<file path="src/rtl/mem_arb_pkg.sv">
// Shared types and constants for the fetch/data memory port arbiter.
package mem_arb_pkg;

    typedef enum logic [1:0] {
        IDLE    = 2'd0,
        BUSY_IF = 2'd1,
        BUSY_DM = 2'd2
    } state_e;

    localparam logic PORT_IF = 1'b0;
    localparam logic PORT_DM = 1'b1;

    // Legal watchdog limits are 1..255 busy cycles.
    function automatic bit max_wait_ok(input int unsigned max_wait);
        return (max_wait >= 1) && (max_wait <= 255);
    endfunction

endpackage

</file>
<file path="src/rtl/mem_arb_pick.sv">
// Two-way request picker: one-hot grant, conflicts go to the port not granted last.
module mem_arb_pick
    import mem_arb_pkg::*;
(
    input  logic       if_req_i,
    input  logic       dm_req_i,
    input  logic       last_i,
    output logic [1:0] gnt_o
);

    always_comb begin
        gnt_o = '0;
        if (if_req_i && dm_req_i) begin
            if (last_i == PORT_DM) begin
                gnt_o[PORT_IF] = 1'b1;
            end else begin
                gnt_o[PORT_DM] = 1'b1;
            end
        end else if (dm_req_i) begin
            gnt_o[PORT_DM] = 1'b1;
        end else if (if_req_i) begin
            gnt_o[PORT_IF] = 1'b1;
        end
    end

endmodule

</file>
<file path="src/rtl/mem_port_arbiter.sv">
// Shares one variable-latency memory between the fetch and data ports, with a busy watchdog.
// Define MEM_ARB_RR_EN for round-robin conflict resolution; otherwise the data port always wins.
module mem_port_arbiter
    import mem_arb_pkg::*;
#(
    parameter int unsigned ADDR_W   = 32,
    parameter int unsigned DATA_W   = 32,
    parameter int unsigned MAX_WAIT = 15
) (
    input  logic              clk,
    input  logic              reset,
    input  logic              if_req,
    input  logic [ADDR_W-1:0] if_addr,
    output logic              if_gnt,
    output logic              if_rvalid,
    output logic [DATA_W-1:0] if_rdata,
    input  logic              dm_req,
    input  logic              dm_we,
    input  logic [ADDR_W-1:0] dm_addr,
    input  logic [DATA_W-1:0] dm_wdata,
    output logic              dm_gnt,
    output logic              dm_rvalid,
    output logic [DATA_W-1:0] dm_rdata,
    output logic              err,
    output logic              mem_en,
    output logic              mem_we,
    output logic [ADDR_W-1:0] mem_addr,
    output logic [DATA_W-1:0] mem_wdata,
    input  logic [DATA_W-1:0] mem_rdata,
    input  logic              mem_ready
);

    localparam int unsigned       CNT_W = $clog2(MAX_WAIT + 1);
    localparam logic [CNT_W-1:0]  LIMIT = CNT_W'(MAX_WAIT - 1);

    if (!max_wait_ok(MAX_WAIT)) begin : g_bad_max_wait
        $error("mem_port_arbiter: MAX_WAIT must be in 1..255");
    end

    state_e            state_q, state_d;
    logic [CNT_W-1:0]  cnt_q, cnt_d;
    logic              mem_en_q, mem_en_d;
    logic              mem_we_q, mem_we_d;
    logic [ADDR_W-1:0] mem_addr_q, mem_addr_d;
    logic [DATA_W-1:0] mem_wdata_q, mem_wdata_d;
    logic [1:0]        pick_gnt;
    logic              pick_last;
    logic              done;
    logic              timeout;

`ifdef MEM_ARB_RR_EN
    logic last_q;

    // Remembers the most recently granted port; updated only on a grant.
    always_ff @(posedge clk or posedge reset) begin
        if (reset) begin
            last_q <= PORT_IF;
        end else if (if_gnt || dm_gnt) begin
            last_q <= dm_gnt ? PORT_DM : PORT_IF;
        end
    end

    assign pick_last = last_q;
`else
    assign pick_last = PORT_IF;
`endif

    // Requests are masked while reset is held so no grant leaks out of reset.
    mem_arb_pick u_pick (
        .if_req_i (if_req & ~reset),
        .dm_req_i (dm_req & ~reset),
        .last_i   (pick_last),
        .gnt_o    (pick_gnt)
    );

    assign timeout = !mem_ready && (cnt_q == LIMIT);
    assign done    = mem_ready || (cnt_q == LIMIT);

    always_ff @(posedge clk or posedge reset) begin
        if (reset) begin
            state_q     <= IDLE;
            cnt_q       <= '0;
            mem_en_q    <= 1'b0;
            mem_we_q    <= 1'b0;
            mem_addr_q  <= '0;
            mem_wdata_q <= '0;
        end else begin
            state_q     <= state_d;
            cnt_q       <= cnt_d;
            mem_en_q    <= mem_en_d;
            mem_we_q    <= mem_we_d;
            mem_addr_q  <= mem_addr_d;
            mem_wdata_q <= mem_wdata_d;
        end
    end

    always_comb begin
        state_d     = state_q;
        cnt_d       = cnt_q;
        mem_en_d    = mem_en_q;
        mem_we_d    = mem_we_q;
        mem_addr_d  = mem_addr_q;
        mem_wdata_d = mem_wdata_q;
        if_gnt      = 1'b0;
        dm_gnt      = 1'b0;
        if_rvalid   = 1'b0;
        dm_rvalid   = 1'b0;
        if_rdata    = '0;
        dm_rdata    = '0;
        err         = 1'b0;

        case (state_q)
            IDLE: begin
                if (pick_gnt[PORT_DM]) begin
                    dm_gnt      = 1'b1;
                    mem_en_d    = 1'b1;
                    mem_we_d    = dm_we;
                    mem_addr_d  = dm_addr;
                    mem_wdata_d = dm_wdata;
                    cnt_d       = '0;
                    state_d     = BUSY_DM;
                end else if (pick_gnt[PORT_IF]) begin
                    if_gnt      = 1'b1;
                    mem_en_d    = 1'b1;
                    mem_we_d    = 1'b0;
                    mem_addr_d  = if_addr;
                    cnt_d       = '0;
                    state_d     = BUSY_IF;
                end
            end
            BUSY_IF: begin
                if (done) begin
                    if_rvalid = 1'b1;
                    err       = timeout;
                    if_rdata  = mem_ready ? mem_rdata : '0;
                    mem_en_d  = 1'b0;
                    state_d   = IDLE;
                end else begin
                    cnt_d = cnt_q + CNT_W'(1);
                end
            end
            BUSY_DM: begin
                if (done) begin
                    dm_rvalid = 1'b1;
                    err       = timeout;
                    dm_rdata  = (mem_ready && !mem_we_q) ? mem_rdata : '0;
                    mem_en_d  = 1'b0;
                    state_d   = IDLE;
                end else begin
                    cnt_d = cnt_q + CNT_W'(1);
                end
            end
            default: begin
                state_d  = IDLE;
                mem_en_d = 1'b0;
            end
        endcase
    end

    assign mem_en    = mem_en_q;
    assign mem_we    = mem_we_q;
    assign mem_addr  = mem_addr_q;
    assign mem_wdata = mem_wdata_q;

endmodule

</file>
<file path="config.mk">
export PLATFORM = asap7
export DESIGN_NAME = mem_port_arbiter
export DESIGN_NICKNAME = d
export VERILOG_FILES = /design/src/rtl/mem_arb_pkg.sv /design/src/rtl/mem_arb_pick.sv /design/src/rtl/mem_port_arbiter.sv
export SDC_FILE = /design/constraint.sdc
export NUM_CORES = 1
export LEC_CHECK = 0
export ABC_AREA = 1
export BUFFER_PORTS_ARGS = -buffer_cell BUFx2_ASAP7_75t_R
export CAP_MARGIN = 20
export CORE_MARGIN = 0.5
export CORE_UTILIZATION = 40
export CORNER = BC
export DETAILED_ROUTE_END_ITERATION = 8
export GPL_TIMING_DRIVEN = 0
export PLACE_DENSITY = 0.73
export SLEW_MARGIN = 20
export SYNTH_ARGS = -nofsm -noshare
export SYNTH_HDL_FRONTEND = slang
export SYNTH_HIERARCHICAL = 1
export SYNTH_MINIMUM_KEEP_SIZE = 0
export SYNTH_SLANG_ARGS = --single-unit
</file>
<file path="constraint.sdc">
# times in ps, capacitances in fF
create_clock -name clk -period 1260 [get_ports clk]
set_input_delay 189 -clock clk [delete_from_list [all_inputs] [get_ports clk]]
set_output_delay 189 -clock clk [all_outputs]
set_load 1 [all_outputs]
</file>
<file path="asap7_excerpts/config.mk">
# Excerpt of asap7/config.mk
# A value set with ?= is a default, which the design's own settings replace.
export DONT_USE_CELLS          = *x1p*_ASAP7* *xp*_ASAP7*
export DONT_USE_CELLS          += SDF* ICG*
export IO_PLACER_H             ?= M4
export IO_PLACER_V             ?= M5
export PLACE_DENSITY ?= 0.60
export MIN_ROUTING_LAYER       ?= M2
export MIN_CLK_ROUTING_LAYER   ?= M4
export MAX_ROUTING_LAYER       ?= M7
</file>
<file path="asap7_excerpts/tech.lef">
# Excerpt of asap7/lef/asap7_tech_1x_201209.lef
LAYER M2
  TYPE ROUTING ;
  DIRECTION HORIZONTAL ;
  WIDTH 0.018 ;
  PITCH 0.045 0.036 ;
END M2
LAYER M3
  TYPE ROUTING ;
  DIRECTION VERTICAL ;
  PITCH 0.036 ;
  WIDTH 0.018 ;
END M3
LAYER M4
  TYPE ROUTING ;
  DIRECTION HORIZONTAL ;
  PITCH 0.048 ;
  WIDTH 0.024 ;
END M4
LAYER M5
  TYPE ROUTING ;
  DIRECTION VERTICAL ;
  PITCH 0.048 ;
  WIDTH 0.024 ;
END M5
LAYER M6
  TYPE ROUTING ;
  DIRECTION HORIZONTAL ;
  PITCH 0.064 ;
  WIDTH 0.032 ;
END M6
LAYER M7
  TYPE ROUTING ;
  DIRECTION VERTICAL ;
  PITCH 0.064 ;
  WIDTH 0.032 ;
  TYPE ROUTING ;
  DIRECTION VERTICAL ;
END M7
# Excerpt of asap7/lef/asap7sc7p5t_28_R_1x_220121a.lef
SITE asap7sc7p5t
  CLASS CORE ;
  SIZE 0.054 BY 0.270 ;
END asap7sc7p5t
</file>
<file path="asap7_excerpts/setRC.tcl">
# Excerpt of asap7/setRC.tcl
# Resistance in kohm and capacitance in fF, per um of wire. Final timing uses extracted values instead.
set_layer_rc -layer M2 -resistance 4.62311E-02 -capacitance 1.84542E-01
set_layer_rc -layer M3 -resistance 3.63251E-02 -capacitance 1.53955E-01
set_layer_rc -layer M4 -resistance 2.03083E-02 -capacitance 1.89434E-01
set_layer_rc -layer M5 -resistance 1.93005E-02 -capacitance 1.71593E-01
set_layer_rc -layer M6 -resistance 1.18619E-02 -capacitance 1.76146E-01
set_layer_rc -layer M7 -resistance 1.25311E-02 -capacitance 1.47030E-01
set_wire_rc -signal -resistance 3.23151E-02 -capacitance 1.73323E-01
set_wire_rc -clock -resistance 5.13971E-02 -capacitance 1.44549E-01
</file>
<file path="asap7_excerpts/cells.lib">
/* An excerpt, not the whole library; the values are those that the flow read. Cells: for some kinds
   of gate, the type with the most instances after synthesis of the first run. Some cells of the
   worst setup path after synthesis of the first run are included. Delay tables are given for some
   arcs of that path. Where several tables fit an arc's edges, the slowest sets its delay; tables
   that set no delay on this path are left out. Further tables are examples, with their first few
   index points only. All files have the units and conditions of the first. Other cells, attributes
   and tables are omitted. */
/* asap7/lib/NLDM/asap7sc7p5t_AO_RVT_FF_nldm_211120.lib.gz */
library (asap7sc7p5t_AO_RVT_FF_nldm_211120) {
  delay_model : table_lookup;
  capacitive_load_unit (1,ff);
  leakage_power_unit : "1pW";
  time_unit : "1ps";
  voltage_unit : "1V";
  input_threshold_pct_fall : 50;
  input_threshold_pct_rise : 50;
  nom_temperature : 0;
  nom_voltage : 0.77;
  output_threshold_pct_fall : 50;
  output_threshold_pct_rise : 50;
  slew_lower_threshold_pct_fall : 10;
  slew_lower_threshold_pct_rise : 10;
  slew_upper_threshold_pct_fall : 90;
  slew_upper_threshold_pct_rise : 90;
  operating_conditions (PVT_0P77V_0C) {
    process : 1;
    temperature : 0;
    voltage : 0.77;
  }
  lu_table_template (delay_template_7x7_x1) {
    variable_1 : input_net_transition;
    variable_2 : total_output_net_capacitance;
  }
  cell (AO21x1_ASAP7_75t_R) {
    area : 0.08748;
    leakage_power () {
      value : 82.0151;
    }
    pin (Y) {
      direction : output;
      function : "(A1 * A2) + (B)";
    }
    pin (A1) {
      direction : input;
      capacitance : 0.620008;
    }
    pin (A2) {
      direction : input;
      capacitance : 0.634173;
    }
    pin (B) {
      direction : input;
      capacitance : 0.634463;
    }
  }
  cell (AOI21x1_ASAP7_75t_R) {
    area : 0.11664;
    pin (Y) {
      direction : output;
      function : "(!A1 * !B) + (!A2 * !B)";
      timing () {
        related_pin : "B";
        timing_sense : negative_unate;
        timing_type : combinational;
        when : "(A1 * !A2)";
        cell_rise (delay_template_7x7_x1) {
          index_1 ("5, 10, 20, 40, 80, 160, 320");
          index_2 ("0.36, 0.72, 1.44, 2.88, 5.76, 11.52, 23.04");
          values ( \
            "6.58224, 7.57425, 9.47029, 13.229, 20.5693, 35.1955, 64.3612", \
            "8.05003, 9.04459, 10.9626, 14.6989, 22.0752, 36.696, 65.8836", \
            "10.1169, 11.4443, 13.8547, 17.8818, 25.2913, 39.8242, 68.9943", \
            "12.9424, 14.6526, 17.8209, 23.0963, 31.6689, 46.3363, 75.462", \
            "16.785, 19.029, 23.0274, 29.9133, 41.2563, 59.0409, 88.1461", \
            "22.3696, 25.2988, 30.3598, 39.3327, 54.1722, 77.5126, 113.554", \
            "30.5717, 34.2711, 40.972, 52.4448, 71.599, 102.22, 149.492" \
          );
        }
      }
    }
    pin (A1) {
      direction : input;
      capacitance : 1.23979;
    }
    pin (A2) {
      direction : input;
      capacitance : 1.08977;
    }
    pin (B) {
      direction : input;
      capacitance : 1.24162;
    }
  }
}
/* asap7/lib/NLDM/asap7sc7p5t_INVBUF_RVT_FF_nldm_220122.lib.gz */
library (asap7sc7p5t_INVBUF_RVT_FF_nldm_211120) {
  lu_table_template (delay_template_7x7_x1) {
    variable_1 : input_net_transition;
    variable_2 : total_output_net_capacitance;
  }
  cell (INVx1_ASAP7_75t_R) {
    area : 0.04374;
    leakage_power () {
      value : 32.6162;
    }
    pin (Y) {
      direction : output;
      function : "!A";
    }
    pin (A) {
      direction : input;
      capacitance : 0.683716;
    }
  }
  cell (INVx2_ASAP7_75t_R) {
    area : 0.05832;
    pin (Y) {
      direction : output;
      function : "!A";
      timing () {
        related_pin : "A";
        timing_sense : negative_unate;
        timing_type : combinational;
        cell_fall (delay_template_7x7_x1) {
          index_1 ("5, 10, 20, 40, 80, 160, 320");
          index_2 ("1.44, 2.88, 5.76, 11.52, 23.04, 46.08, 92.16");
          values ( \
            "4.47426, 6.20442, 9.5891, 16.3103, 29.6125, 56.3383, 109.688", \
            "5.5889, 7.70026, 11.1566, 17.8942, 31.1912, 57.9566, 111.218", \
            "7.02784, 9.84565, 14.151, 21.0103, 34.3626, 60.9401, 114.352", \
            "8.81972, 12.6278, 18.3764, 26.9845, 40.8532, 67.3162, 120.692", \
            "10.8972, 15.9492, 23.5895, 35.3561, 52.8341, 80.2448, 133.61", \
            "13.0908, 19.7824, 30.0078, 45.5245, 69.041, 104.484, 160.105", \
            "14.6247, 23.7224, 37.5652, 58.4144, 90.0868, 136.842, 207.862" \
          );
        }
      }
    }
    pin (A) {
      direction : input;
      capacitance : 1.32045;
    }
  }
}
/* asap7/lib/NLDM/asap7sc7p5t_SIMPLE_RVT_FF_nldm_211120.lib.gz */
library (asap7sc7p5t_SIMPLE_RVT_FF_nldm_250407) {
  lu_table_template (delay_template_7x7) {
    variable_1 : input_net_transition;
    variable_2 : total_output_net_capacitance;
  }
  cell (AND3x1_ASAP7_75t_R) {
    area : 0.08748;
    cell_leakage_power : 64.4823;
    leakage_power () {
      value : 64.4823;
    }
    pin (Y) {
      direction : output;
      function : "(A * B * C)";
      timing () {
        related_pin : "C";
        timing_sense : positive_unate;
        timing_type : combinational;
        cell_rise (delay_template_7x7) {
          index_1 ("5, 10, 20, 40, 80, 160, 320");
          index_2 ("0.72, 1.44, 2.88, 5.76, 11.52, 23.04, 46.08");
          values ( \
            "17.1344, 19.7394, 24.1915, 32.1907, 47.435, 77.6336, 137.918", \
            "17.804, 20.4043, 24.8589, 32.8505, 48.1122, 78.3154, 138.603", \
            "19.0026, 21.6116, 26.0782, 34.0846, 49.3432, 79.5548, 139.834", \
            "20.7297, 23.4116, 27.9541, 36.0842, 51.4143, 81.6178, 141.896", \
            "23.4045, 26.1564, 30.7353, 38.9204, 54.353, 84.6764, 144.965", \
            "27.0181, 29.9648, 34.7576, 43.1155, 58.604, 88.9535, 149.403", \
            "31.4445, 34.7351, 39.9432, 48.6956, 64.5387, 95.1238, 155.654" \
          );
        }
      }
    }
    pin (A) {
      direction : input;
      capacitance : 0.653322;
    }
    pin (B) {
      direction : input;
      capacitance : 0.612447;
    }
    pin (C) {
      direction : input;
      capacitance : 0.645417;
    }
  }
  cell (NOR2x1_ASAP7_75t_R) {
    area : 0.08748;
    cell_leakage_power : 45.8729;
    leakage_power () {
      value : 45.8729;
    }
    pin (Y) {
      direction : output;
      function : "(!A * !B)";
    }
    pin (A) {
      direction : input;
      capacitance : 1.08944;
    }
    pin (B) {
      direction : input;
      capacitance : 1.10419;
    }
  }
}
/* asap7/lib/NLDM/asap7sc7p5t_SEQ_RVT_FF_nldm_220123.lib */
library (asap7sc7p5t_SEQ_RVT_FF_nldm_220123) {
  power_lut_template (passive_power_template_7x1) {
    variable_1 : input_transition_time;
  }
  cell (DFFASRHQNx1_ASAP7_75t_R) {
    area : 0.37908;
    leakage_power () {
      value : 190.671;
    }
    pin (QN) {
      direction : output;
      function : "IQN";
    }
    pin (CLK) {
      direction : input;
      capacitance : 0.503152;
      internal_power () {
        when : "(!D * !RESETN * !SETN * !QN)";
        rise_power (passive_power_template_7x1) {
          index_1 ("5, 10");
          values ( \
            "0.3345, 0.32966" \
          );
        }
      }
    }
    pin (D) {
      direction : input;
      capacitance : 0.623429;
    }
    pin (RESETN) {
      direction : input;
      capacitance : 0.802909;
    }
    pin (SETN) {
      direction : input;
      capacitance : 1.16446;
    }
    ff (IQN,IQNN) {
      clear : "!SETN";
      clocked_on : "CLK";
      next_state : "!D";
      preset : "!RESETN";
    }
  }
}
</file>
* Word level (Yosys, flattened, before mapping) *
Index checks and enable logic that the tools add are counted.
W data, S select, Z words.

operators by class
  equality and inequality tests = 6
  magnitude comparators = 0
  div/mod/pow operators = 0
  $add $sub $neg = 1
  multipliers = 0
  shift operators = 0
  reductions and logical operators = 14
  bitwise operators = 3
  mux-type cells = 36

operators by type and width
  operator               count
  $mux W32               8
  $mux W1                18
  $mux W4                3
  $mux W2                4
  $pmux W4 S2            1
  $reduce_and A2 Y1      3
  $add A4 B1 Y4 const B  1
  $eq A4 B4 Y1 const B   1
  $pmux W2 S2            1
  $reduce_bool A2 Y1     2
  $logic_and A1 B1 Y1    3
  $ne A3 B3 Y1 const B   1
  $reduce_and A3 Y1      1
  $and A1 B1 Y1          2
  $eq A2 B1 Y1 const B   1
  $eq A2 B2 Y1 const B   1
  $logic_not A1 Y1       2
  $logic_not A2 Y1       1
  $ne A2 B1 Y1 const B   1
  $ne A2 B2 Y1 const B   1
  $pmux W1 S2            1
  $reduce_or A2 Y1       1
  $logic_or A1 B1 Y1     1
  $not A1 Y1             1

storage, ports and cells
  logic and storage cells = 66
  memories = 0
  bits of input ports = 134
  output and inout port bits = 135
  latch bits = 0
  memory bits (read-only) = 0
  flip-flop bits (word level) = 72
  bits in writable memories = 0

* Depth between registers and ports, before layout *
Gate-level depths: netlist of the first run.

  word-level depth = 8
  gate-level depth with buffers = 10
  gate-level depth less buffers = 8

* Hierarchy *
The synthesis of the first run kept the hierarchy.

modules (own cells, without submodules)
  module            cells each  area each (um2)  instances  seq. area each (um2)
  mem_port_arbiter  487         61.251           1          27.294
  mem_arb_pick      5           0.408            1          0.000

* Worst setup path before layout of the first run *
No wires, ideal clock.

  kind = input-to-output
  start = in reset
  end = out dm_gnt
  data arrival time = 479.9 ps
  buffers on the path = 3
  cell stages on the path = 8
  data required time = 1071.0 ps
  setup slack = 591.1 ps
  cell sequence = INVx1 -> AND2x2 -> INVx2 -> AOI21x1 -> BUFx3 -> AND3x1 -> BUFx3 -> BUFx4f

between the ends
  longest elaborated chain between the ends = 6
  elaborated cells on any way between the ends = 8
  those cells by class = 4 x mux; 3 x bitwise; 1 x reduce/logical

RTL lines
  what                                            RTL line                                        text
  start: declaration                              mem_port_arbiter.sv:11                          input logic reset,
  $not A1 Y1 *                                    mem_port_arbiter.sv:70, mem_port_arbiter.sv:71
  $and A1 B1 Y1, on equally long branches         mem_port_arbiter.sv:71, mem_port_arbiter.sv:70
  $mux W1 or $logic_and A1 B1 Y1 (tied branches)  mem_arb_pick.sv:19, mem_arb_pick.sv:13
  $mux W2 *                                       mem_arb_pick.sv:13                              if (if_req_i && dm_req_i) begin
  via pick_gnt[1]                                 mem_port_arbiter.sv:46                          logic [1:0] pick_gnt;
  $mux W1 *                                       mem_port_arbiter.sv:114                         if (pick_gnt[PORT_DM]) begin
  $mux W1 *                                       mem_port_arbiter.sv:112                         case (state_q)
  end: declaration                                mem_port_arbiter.sv:21                          output logic dm_gnt,

Mark *: on every way through the listed nets, which the timed path passes. The rest lies on a longest branch.

* Final worst setup path of the first run *
Same ends and word-level chain as after synthesis.

* Cells and area after synthesis of the first run, for the excerpt's cell types *
cells by type
  cell                           count  area of all instances (um2)
  INVx1                          79     3.455
  DFFASRHQNx1                    72     27.294
  AND3x1                         69     6.036
  AO21x1                         69     6.036
  NOR2x1                         35     3.062
  AOI21x1                        5      0.583
  INVx2                          3      0.175
  types not in the excerpt (17)  160    15.017
  all cells                      492    61.659

* Worst setup path after synthesis of the first run, arc by arc *
No wires, ideal clock.

start of the path
  kind = input-to-output
  arrival at the input port = 189.0 ps

arc by arc
  cell     timing arc  edges       input transition (ps)  fanout  output load (fF)  arc delay (ps)  arrival at the output (ps)
  INVx1    A->Y        fall->rise  0.0                    74      58.94             156.0           345.0
  AND2x2   A->Y        rise->rise  349.7                  2       2.54              33.8            378.8
  INVx2    A->Y        rise->fall  17.7                   1       1.24              6.3             385.1
  AOI21x1  B->Y        fall->rise  7.3                    1       0.69              8.2             393.3
  BUFx3    A->Y        rise->rise  11.3                   9       6.04              18.3            411.5
  AND3x1   C->Y        rise->rise  15.2                   4       2.42              24.1            435.6
  BUFx3    A->Y        rise->rise  18.9                   10      10.21             24.2            459.8
  BUFx4f   A->Y        rise->rise  23.5                   10      6.71              20.1            479.9

at the end point
  data arrival time = 479.9 ps
  data required time = 1071.0 ps
  setup slack = 591.1 ps

==> summary.txt, run 1 <==
crit path time final: 607.7 ps
most common cell after layout, fill and taps aside: BUFx2
f_max: 1646 MHz
type of origin of the critical path: input pin
crit-path max FO: 30
CTS root buf: BUFx4
share of cells above drive strength 1: 0.4671
Fin Hold WS: 38.77 ps
# diodes: 0
Hold/Removal Path Class: reg -> reg
setup repair bufs after CTS: 0
post-synthesis xor/xnor area fraction: 0.002601
DR pass1 iterations: 4
Synth cell types: 24
Avg WL per Cell: 1.689 microns
GRT Resource Usage Total: 0.1059
vias in the first global route: 5622
Avg Cell Area, Syn: 0.1253 sq um
Seq/Total Area, Yosys: 0.4427
total die area: 180.0 sq um
CP bufs+invs: 8
largest family of logic cells by synthesized area: simple AND/OR/NAND/NOR gates
status: complete, no violations
Cells after Synth: 492
grt total ovfl: 0
post-synthesis compound-gate area fraction: 0.1887
TritonCTS clock tree: done
Max-cap violations: 0
clock buffer count from CTS: 9
Ports: 269
Worst path max stage delay: 32 ps
CP delay by family, top: buffers and inverters
mapped cell area: 61.66 sq um
dpl cell area: 87.63 sq um
Leakage: 46.94 nW
CP Data Required Time: 1071 ps
DRT antenna net count: 0
worst path arrival time: 419 ps
initial drt markers: 147
final setup vio count: 0
vias: 5670
Resize count post-CTS: 0
worst vdd ir: 1130 uV
die width: 13.42 microns
Final Hold Viols: 0
final WL: 1588 microns
DP HPWL: 1306 microns
Placeable Area: 150.2 sq um
Yosys reg bits: 72
Setup TNS Final: 0 ps
H-Tree Depth: 3
Net count, final: 979
CTS max path bufs: 2
clk_skew: 2.784 ps
Initial Util: 0.4104
clk slew on worst S/H paths: 18 ps
area grow syn2layout: 44.86%
Core Rows: 45
unrepaired setup endpoints after global routing: no
Crit Path Category: in -> out
largest net degree at the start of global routing: 31
Simple-Gate Fraction of Synth Area: 0.2549
DR vias/cell: 6.032
Worst Setup End Kind: primary output
wire length of the first global-routing pass: 2484 microns
Slew HR: 0.7229
fin crit share: 0.4823
Skew-Pair Late Insertion Delay: 46 ps
final slew viol count: 0
commonest non-fill, non-tap cells in the layout: BUFx2, INVx1, DFFASRHQNx1, TIEHIx1
Ys Warns: 33
Residual DRC: 0
# port buffers: 268
critical-path cell with the highest stage delay: INVx2
Final GP Congestion: 0.6157
adder-cell share of the synthesized area: 0
worst-margin pin slew: 88.66 ps
Pwr Density: 5125 nW/um^2
CP cell instances: BUFx2 > INVx2 > BUFx16f > AND2x2 > INVx2 > AOI21x1 > BUFx3 > AND3x1 > BUFx3 > BUFx4f > BUFx2
Sinks on Clock Net: 72
hold_buf cts: 0
post-route design area: 89.32 sq um
die extent in y: 13.42 microns
==> Yosys cell counts (all sizes together) <==
cell | number | area share
AND2 | 37 | 0.053
AO21 | 69 | 0.098
AOI21 | 5 | 0.0095
INV | 82 | 0.059
AO22 | 1 | 0.0021
NAND2 | 34 | 0.048
OR4 | 1 | 0.0017
OAI21 | 13 | 0.025
AND3 | 69 | 0.098
DFFASRHQN | 72 | 0.44
OA21 | 33 | 0.055
NOR2 | 35 | 0.050
OR3 | 1 | 0.0014
XOR2 | 1 | 0.0026
TIEHI | 1 | 0.00071
NAND3 | 1 | 0.0026
BUF | 36 | 0.051
TIELO | 1 | 0.00071
==> state kept, by name, indices dropped and copies added (netlist names) <==
register / count
state_q: 2
mem_en: 1
cnt_q: 4
mem_addr: 32
mem_wdata: 32
mem_we: 1
==> cell families (layout without fill, tap and decap cells) <==
family | after synthesis | in the layout
DFF | 72 | 72
AOI/OAI and AO/OA | 121 | 121
other | 2 | 74
and+or+nand+nor | 178 | 178
buffers and inverters | 118 | 404
xor gates and xnor gates | 1 | 1
==> worst reg2reg max path, stage delays in order (launching register included) <==
cell and delay [ps]:
DFFASRHQNx1 42, BUFx4f 19, AND2x4 21, OAI21x1 14
BUFx6f 22, BUFx12f 17, NAND2x1 12, OA21x2 17
==> power by group <==
part           switching (mW)  internal [mW]  leakage, nW  total (mW)
sequential             0.0313          0.145         8.44       0.176
combinational           0.101          0.121         37.2       0.222
clock                  0.0334         0.0262         1.32      0.0596
==> layer usage <==
layer / GRT usage / wire [microns] / up-vias / part of all wire
M2: 0.2252 / 538 / 2867 / 0.34
M4: 0.03796 / 213 / 132 / 0.13
M3: 0.2145 / 742 / 485 / 0.47
M6: 0 / 0 / 0 / 0
M7: 0 / 0 / - / 0
M1: - / - / 2186 / -
M5: 0.04075 / 94 / 0 / 0.059
==> per-stage QoR <==
stage	setup WS (ps)	utilization	total power [mW]	std cells
after floorplan	591.1	-	0.3216	564
after global placement	512.6	0.5788	0.3981	922
after detailed placement	652.0	0.5832	0.4008	924
after CTS	651.8	0.5945	0.4597	940
after global routing	639.9	0.5945	0.4747	940
final	652.3	0.5945	0.4577	940
==> worst paths after layout <==
check	from	to	slack [ps]	cells past startpoint
max	reset	dm_gnt	652	11
min	mem_en	mem_en	39	1
max reg2reg	state_q[0]	mem_addr[11]	1084	7
min reg2reg	mem_en	mem_en	39	1
max in group asynchronous	reset	state_q[0]	1048	3
min in group asynchronous	reset	mem_addr[29]	155	2
==> layout make-up <==
class | count | area (sq um)
clock inverters | 5 | 0.4666
fillers | 851 | 60.93
well taps | 90 | 2.624
inverters | 82 | 3.645
repair buffers | 270 | 20.18
multi-input cells | 300 | 27.51
clock buffers | 11 | 1.225
plain buffers | 36 | 3.135
flip-flops and latches | 72 | 27.29
tie cells | 74 | 3.237
No activity file was read; power rests on OpenSTA's default activity.
==> inputs of run 2 (changes only) <==
- PLACE_DENSITY: 0.73 -> 0.75
- clock period: 1260 -> 510 ps (I/O delays scaled with it)
==> run 2 against run 1 <==
Effect of this change:
- combinational power grew 150%
- hold slack lost 0.77 ps
- utilization grew 0.41 points
- count of clock-buffer cells in the layout shrank 2
- design area grew 0.69%
- sequential power grew 150%
- die area is the same
- final cell count is the same
==> summary.txt, run 2 (synthesized netlist as in run 1, its figures left out) <==
f_max: 2753 MHz
initial drt markers: 142 (was 147)
Worst path max stage delay: 34 ps (was 32 ps)
worst vdd ir: 2697 uV (was 1130 uV)
Max-cap violations: 0 (unchanged)
Residual DRC: 0 (unchanged)
Pwr Density: 12540 nW/um^2 (was 5125 nW/um^2)
clk_skew: 2.605 ps (was 2.784 ps)
Final Hold Viols: 0 (unchanged)
Reg area: 27.29 sq um (unchanged)
status: complete, no violations (unchanged)
area grow syn2layout: 45.85% (was 44.86%)
DR pass1 iterations: 4 (unchanged)
setup slack at placement: 148.7 ps (was 652.0 ps)
final WL: 1534 microns (was 1588 microns)
hold_buf cts: 0 (unchanged)
CTS max path bufs: 2 (unchanged)
worst-margin pin slew: 96.58 ps (was 88.66 ps)
Core Rows: 45 (unchanged)
vias: 5518 (was 5670)
commonest non-fill, non-tap cells in the layout: BUFx2, INVx1, DFFASRHQNx1, TIEHIx1 (unchanged)
clk slew on worst S/H paths: 21 ps (was 18 ps)
unrepaired setup endpoints after global routing: no (unchanged)
share of cells above drive strength 1: 0.4671 (unchanged)
Worst Setup End Kind: primary output (unchanged)
crit-path max FO: 25 (was 30)
clock buffer count from CTS: 9 (unchanged)
Hold/Removal Path Class: in -> reg (was reg -> reg)
Sinks on Clock Net: 72 (unchanged)
DR vias/cell: 5.870 (was 6.032)
fill cell count: 881 (was 851)
wire length of the first global-routing pass: 2419 microns (was 2484 microns)
Resize count post-CTS: 0 (unchanged)
final worst slack: 146.7 ps (was 652.3 ps)
GRT Resource Usage Total: 0.1044 (was 0.1059)
Initial Util: 0.4104 (unchanged)
type of origin of the critical path: input pin (unchanged)
CTS root buf: BUFx4 (unchanged)
post-layout util: 0.5985 (was 0.5945)
flop-to-flop setup slack: 335 ps (was 1084 ps)
final slew viol count: 0 (unchanged)
placed cells: 924 (unchanged)
Placeable Area: 150.2 sq um (unchanged)
H-Tree Depth: 3 (unchanged)
die extent in y: 13.42 microns (unchanged)
# port buffers: 268 (unchanged)
critical-path cell with the highest stage delay: INVx2 (unchanged)
Final GP Congestion: 0.6025 (was 0.6157)
Skew-Pair Late Insertion Delay: 47 ps (was 46 ps)
CP cell instances: BUFx2 > INVx2 > AND2x2 > INVx2 > AOI21x1 > BUFx3 > AND3x1 > BUFx3 > BUFx4f > BUFx2 (was BUFx2 > INVx2 > BUFx16f > AND2x2 > INVx2 > AOI21x1 > BUFx3 > AND3x1 > BUFx3 > BUFx4f > BUFx2)
largest net degree at the start of global routing: 29 (was 31)
CP Data Required Time: 434 ps (was 1071 ps)
Net count, final: 979 (unchanged)
final setup vio count: 0 (unchanged)
TritonCTS clock tree: done (unchanged)
area of the multi-input gates: 27.51 sq um (unchanged)
vias in the first global route: 5330 (was 5622)
die width: 13.42 microns (unchanged)
Avg WL per Cell: 1.632 microns (was 1.689 microns)
DP HPWL: 1248 microns (was 1306 microns)
fin crit share: 0.7123
Slew HR: 0.6982 (was 0.7229)
total die area: 180.0 sq um (unchanged)
Leakage: 46.92 nW (was 46.94 nW)
worst path arrival time: 287 ps (was 419 ps)
setup repair bufs after CTS: 0 (unchanged)
Ports: 269 (unchanged)
grt total ovfl: 0 (unchanged)
Crit Path Category: in -> out (unchanged)
Non-Filler Instances: 940 (unchanged)
most common cell after layout, fill and taps aside: BUFx2 (unchanged)
crit path time final: 363.3 ps
DRT antenna net count: 0 (unchanged)
# diodes: 0 (unchanged)
run 2: final cells by class:
| type | instances | share of cell area |
|---|---|---|
| multi-input combinational | 300 | 0.3059 |
| sequential | 72 | 0.3035 |
| timing repair buffer | 270 | 0.2244 |
| inverter | 82 | 0.04053 |
| tie | 74 | 0.03599 |
| buffer | 36 | 0.03486 |
| tap | 90 | 0.02918 |
| clock inverter | 7 | 0.01540 |
| clock buffer | 9 | 0.01021 |
run 2: critical path, delay by kind of cell:
kind	cells	cell delay (ps)
simple gates	2	53
buf+inv	7	133
compound gates	1	8
run 2: final timing paths:
kind,startpoint,endpoint,cells past startpoint
max in group asynchronous,reset,mem_addr[8],3
max reg2reg,state_q[0],mem_addr[10],7
min,dm_wdata[26],mem_wdata[26],2
max,reset,dm_gnt,10
min reg2reg,mem_en,mem_en,1
min in group asynchronous,reset,mem_wdata[9],2
run 2: stage by stage:
stage          setup TNS (ps)  total power, mW  hold slack [ps]  area [sq um]
3_5_place_dp                0           0.9884            38.16         87.63
3_3_place_gp           -19.58           0.9848            38.47         86.97
4_1_cts                     0            1.133            37.61         89.93
6_report                    0            1.127            38.00         89.93
2_1_floorplan               0           0.7946            37.02         64.81
5_1_grt                     0            1.170            34.93         89.93
run 2: metal layers:
layer / GRT usage / vias to the layer above / wire [microns]
M3: 0.2008 / 430 / 693
M4: 0.03819 / 138 / 188
M6: 0 / 0 / 0
M1: - / 2186 / -
M2: 0.2306 / 2764 / 550
M5: 0.04401 / 0 / 101
M7: 0 / - / 0
run 2: power by group:
part | leakage [nW] | switching, mW | internal, mW
Sequential | 8.44 | 0.0771 | 0.357
Clock | 1.29 | 0.0918 | 0.0544
Combinational | 37.2 | 0.248 | 0.299
Total | 46.9 | 0.417 | 0.710
==> inputs of run 3 (changes only) <==
- ABC_AREA: 1 -> 0
- clock period: 510 -> 295 ps (I/O delays scaled with it)
==> run 3 against run 2 <==
Effect of this change:
- setup slack got worse by 130 ps
- area after synthesis rose by 0.14%
- sequential cell count stayed put
- sequential power grew 31%
- count of clock-buffer cells in the layout is 1 higher
- hold slack got worse by 30 ps
- utilization shrank 0.74 points
- combinational power rose by 9.3%
- critical path type unchanged
==> summary.txt, run 3 <==
fill cell count: 828 (was 881)
Reg area: 27.29 sq um (unchanged)
Synth cell types: 29 (was 24)
H-Tree Depth: 3 (unchanged)
Worst Hold Path EP: mem_wdata[11] (was mem_wdata[26])
r2r startpoint: state_q[0] (unchanged)
Crit Path Category: in -> out (unchanged)
Primary FF master, synth: DFFASRHQNx1 (unchanged)
DP HPWL: 1277 microns (was 1248 microns)
post-route design area: 88.82 sq um (was 89.93 sq um)
type of origin of the critical path: input pin (unchanged)
most common cell after layout, fill and taps aside: BUFx2 (unchanged)
CP cell instances: BUFx2 > INVx11 > AND2x2 > INVx2 > AOI21x1 > INVx2 > BUFx3 > BUFx2 > AND3x1 > BUFx2 (was BUFx2 > INVx2 > AND2x2 > INVx2 > AOI21x1 > BUFx3 > AND3x1 > BUFx3 > BUFx4f > BUFx2)
crit path time final: 280.1 ps
Pwr Density: 15770 nW/um^2 (was 12540 nW/um^2)
asr flop ratio synth: 1.000 (unchanged)
Max-cap violations: 0 (unchanged)
GRT Resource Usage Total: 0.1071 (was 0.1044)
Power, Total: 1.401 mW (was 1.127 mW)
die extent in y: 13.42 microns (about the same)
wire length of the first global-routing pass: 2468 microns (was 2419 microns)
hold path start: dm_wdata[11] (was dm_wdata[26])
final WL: 1587 microns (was 1534 microns)
# port buffers: 268 (unchanged)
total die area: 180.2 sq um (was 180.0 sq um)
DR vias/cell: 6.043 (was 5.870)
area of the multi-input gates: 26.42 sq um (was 27.51 sq um)
status: complete, no violations (unchanged)
flop-to-flop setup slack: 117 ps (was 335 ps)
worst path arrival time: 236 ps (was 287 ps)
final slew viol count: 0 (unchanged)
largest net degree at the start of global routing: 38 (was 29)
Hold/Removal Path Class: in -> reg (unchanged)
TritonCTS clock tree: done (unchanged)
CTS root buf: BUFx4 (unchanged)
vias in the first global route: 5536 (was 5330)
CP dominant cell by count: BUFx2
Core Rows: 45 (unchanged)
Avg Cell Area, Syn: 0.1278 sq um (was 0.1253 sq um)
Residual DRC: 0 (unchanged)
Ys Warns: 33 (unchanged)
grt total ovfl: 0 (unchanged)
Seq/Total Area, Yosys: 0.4420 (was 0.4427)
Slew HR: 0.7891 (was 0.6982)
Initial Util: 0.4110 (was 0.4104)
synth top area cells: DFFASRHQNx1, AND3x1, INVx1 (was DFFASRHQNx1, AND3x1, AO21x1)
vias: 5620 (was 5518)
top cell type's share of synthesized area: 0.4420 (was 0.4427)
DR pass1 iterations: 4 (unchanged)
Worst Setup End Kind: primary output (unchanged)
Ports: 269 (unchanged)
unrepaired setup endpoints after global routing: no (unchanged)
critical-path cell with the highest stage delay: BUFx2 (was INVx2)
Skew-Pair Late Insertion Delay: 47 ps (about the same)
Final Hold Viols: 0 (unchanged)
Worst path max stage delay: 26 ps (was 34 ps)
Synth area leader: DFFASRHQNx1 (unchanged)
reg2reg path depth: 6 (was 7)
crit-path max FO: 37 (was 25)
Sinks on Clock Net: 72 (unchanged)
dpl cell area: 87.09 sq um (was 87.63 sq um)
mapped cell area: 61.75 sq um (was 61.66 sq um)
die width: 13.42 microns (about the same)
CP bufs+invs: 7 (unchanged)
hold_buf cts: 0 (unchanged)
worst-margin pin slew: 67.50 ps (was 96.58 ps)
Cells after Synth: 483 (was 492)
top cell types by occurrence after synthesis: INVx1, DFFASRHQNx1, AND3x1, OA21x2, AOI21x1 (was INVx1, DFFASRHQNx1, AND3x1, AO21x1, AND2x2)
Placeable Area: 150.2 sq um (unchanged)
final setup vio count: 0 (unchanged)
share of cells above drive strength 1: 0.5179 (was 0.4671)
initial drt markers: 229 (was 142)
Avg WL per Cell: 1.706 microns (was 1.632 microns)
worst vdd ir: 3414 uV (was 2697 uV)
Leakage: 47.71 nW (was 46.92 nW)
clock buffer count from CTS: 9 (unchanged)
# diodes: 0 (unchanged)
commonest non-fill, non-tap cells in the layout: BUFx2, INVx1, DFFASRHQNx1, TIEHIx1, AND3x1 (was BUFx2, INVx1, DFFASRHQNx1, TIEHIx1)
clk slew on worst S/H paths: 18 ps (was 21 ps)
CTS max path bufs: 2 (unchanged)
fin crit share: 0.9495
f_max: 3570 MHz
Cells on Worst Hold Path: 2 (unchanged)
FF-to-FF End: mem_addr[15] (was mem_addr[10])
most common cell in the netlist: INVx1 (unchanged)
Net count, final: 969 (was 979)
clk_skew: 2.338 ps (was 2.605 ps)
CP delay by family, top: buffers and inverters (unchanged)
Yosys reg bits: 72 (unchanged)
CP Data Required Time: 251 ps (was 434 ps)
DRT antenna net count: 0 (unchanged)
setup repair bufs after CTS: 0 (unchanged)
area grow syn2layout: 43.85% (was 45.85%)
Final GP Congestion: 0.6474 (was 0.6025)
==> run 3: cell types whose count changed after synthesis, sizes merged, moves of 29 or more <==
cell,previous run,this run
AO21,69,2
OA211,0,32
AND2,37,6
AOI21,5,35
NOR2,35,6
OR2,0,34
==> run 3: final cells by class <==
| cell class | instances | share of cell area |
|---|---|---|
| tie | 74 | 0.03644 |
| tap | 90 | 0.02955 |
| clock buffer | 10 | 0.01116 |
| buffer | 34 | 0.03480 |
| sequential | 72 | 0.3073 |
| multi-input combinational | 266 | 0.2974 |
| timing repair inverter | 1 | 0.0009849 |
| inverter | 109 | 0.05647 |
| timing repair buffer | 268 | 0.2200 |
| clock inverter | 6 | 0.005909 |
==> run 3: how the worst max path moves through the flow <==
| stage | from | to | slack (ps) | depth (start not counted) |
|---|---|---|---|---|
| final | reset | if_gnt | 15 | 10 |
| after global routing | reset | if_gnt | 3 | 10 |
| after CTS | reset | if_gnt | 5 | 10 |
| after detailed placement | reset | if_gnt | -45 | 10 |
| after global placement | reset | if_gnt | -40 | 10 |
| after floorplan | reset | if_gnt | 19 | 8 |
==> run 3: cells by family after synthesis <==
| family | synth area share |
|---|---|
| buf+inv | 0.1287 |
| compound gates | 0.2064 |
| flops | 0.4420 |
| xor+xnor | 0.002597 |
| other cells | 0.001417 |
| simple gates | 0.2189 |
==> run 3: what timing repair did <==
action / 4_1_cts / 5_1_grt
resized for setup: 6 / 1
cloned: 1 / 0
setup endpoints to repair: 2 / 1
pin swaps: 0 / 0
==> run 3: power breakdown <==
part | leakage, nW | switching [mW] | internal, mW | total (mW)
combinational | 37.9 | 0.268 | 0.330 | 0.598
clock | 1.12 | 0.142 | 0.0901 | 0.233
sequential | 8.70 | 0.0695 | 0.501 | 0.570
total | 47.7 | 0.480 | 0.921 | 1.40
==> run 3: stage by stage <==
step | TNS (ps) | hold WS (ps) | std cells | setup WS, ps | util
2_1_floorplan | 0 | 38.04 | 555 | 19.13 | -
3_3_place_gp | -394.7 | 39.32 | 913 | -40.10 | 0.5796
3_5_place_dp | -552.7 | 39.30 | 913 | -44.59 | 0.5796
4_1_cts | 0 | 6.392 | 930 | 4.597 | 0.5911
5_1_grt | 0 | 4.318 | 930 | 2.557 | 0.5912
6_report | 0 | 7.805 | 930 | 14.90 | 0.5912
==> run 3: metal layers <==
metal,track usage,wire [microns]
M2,0.2124,505
M3,0.2206,759
M4,0.03511,208
M5,0.05653,113
M6,0,0
M7,0,0
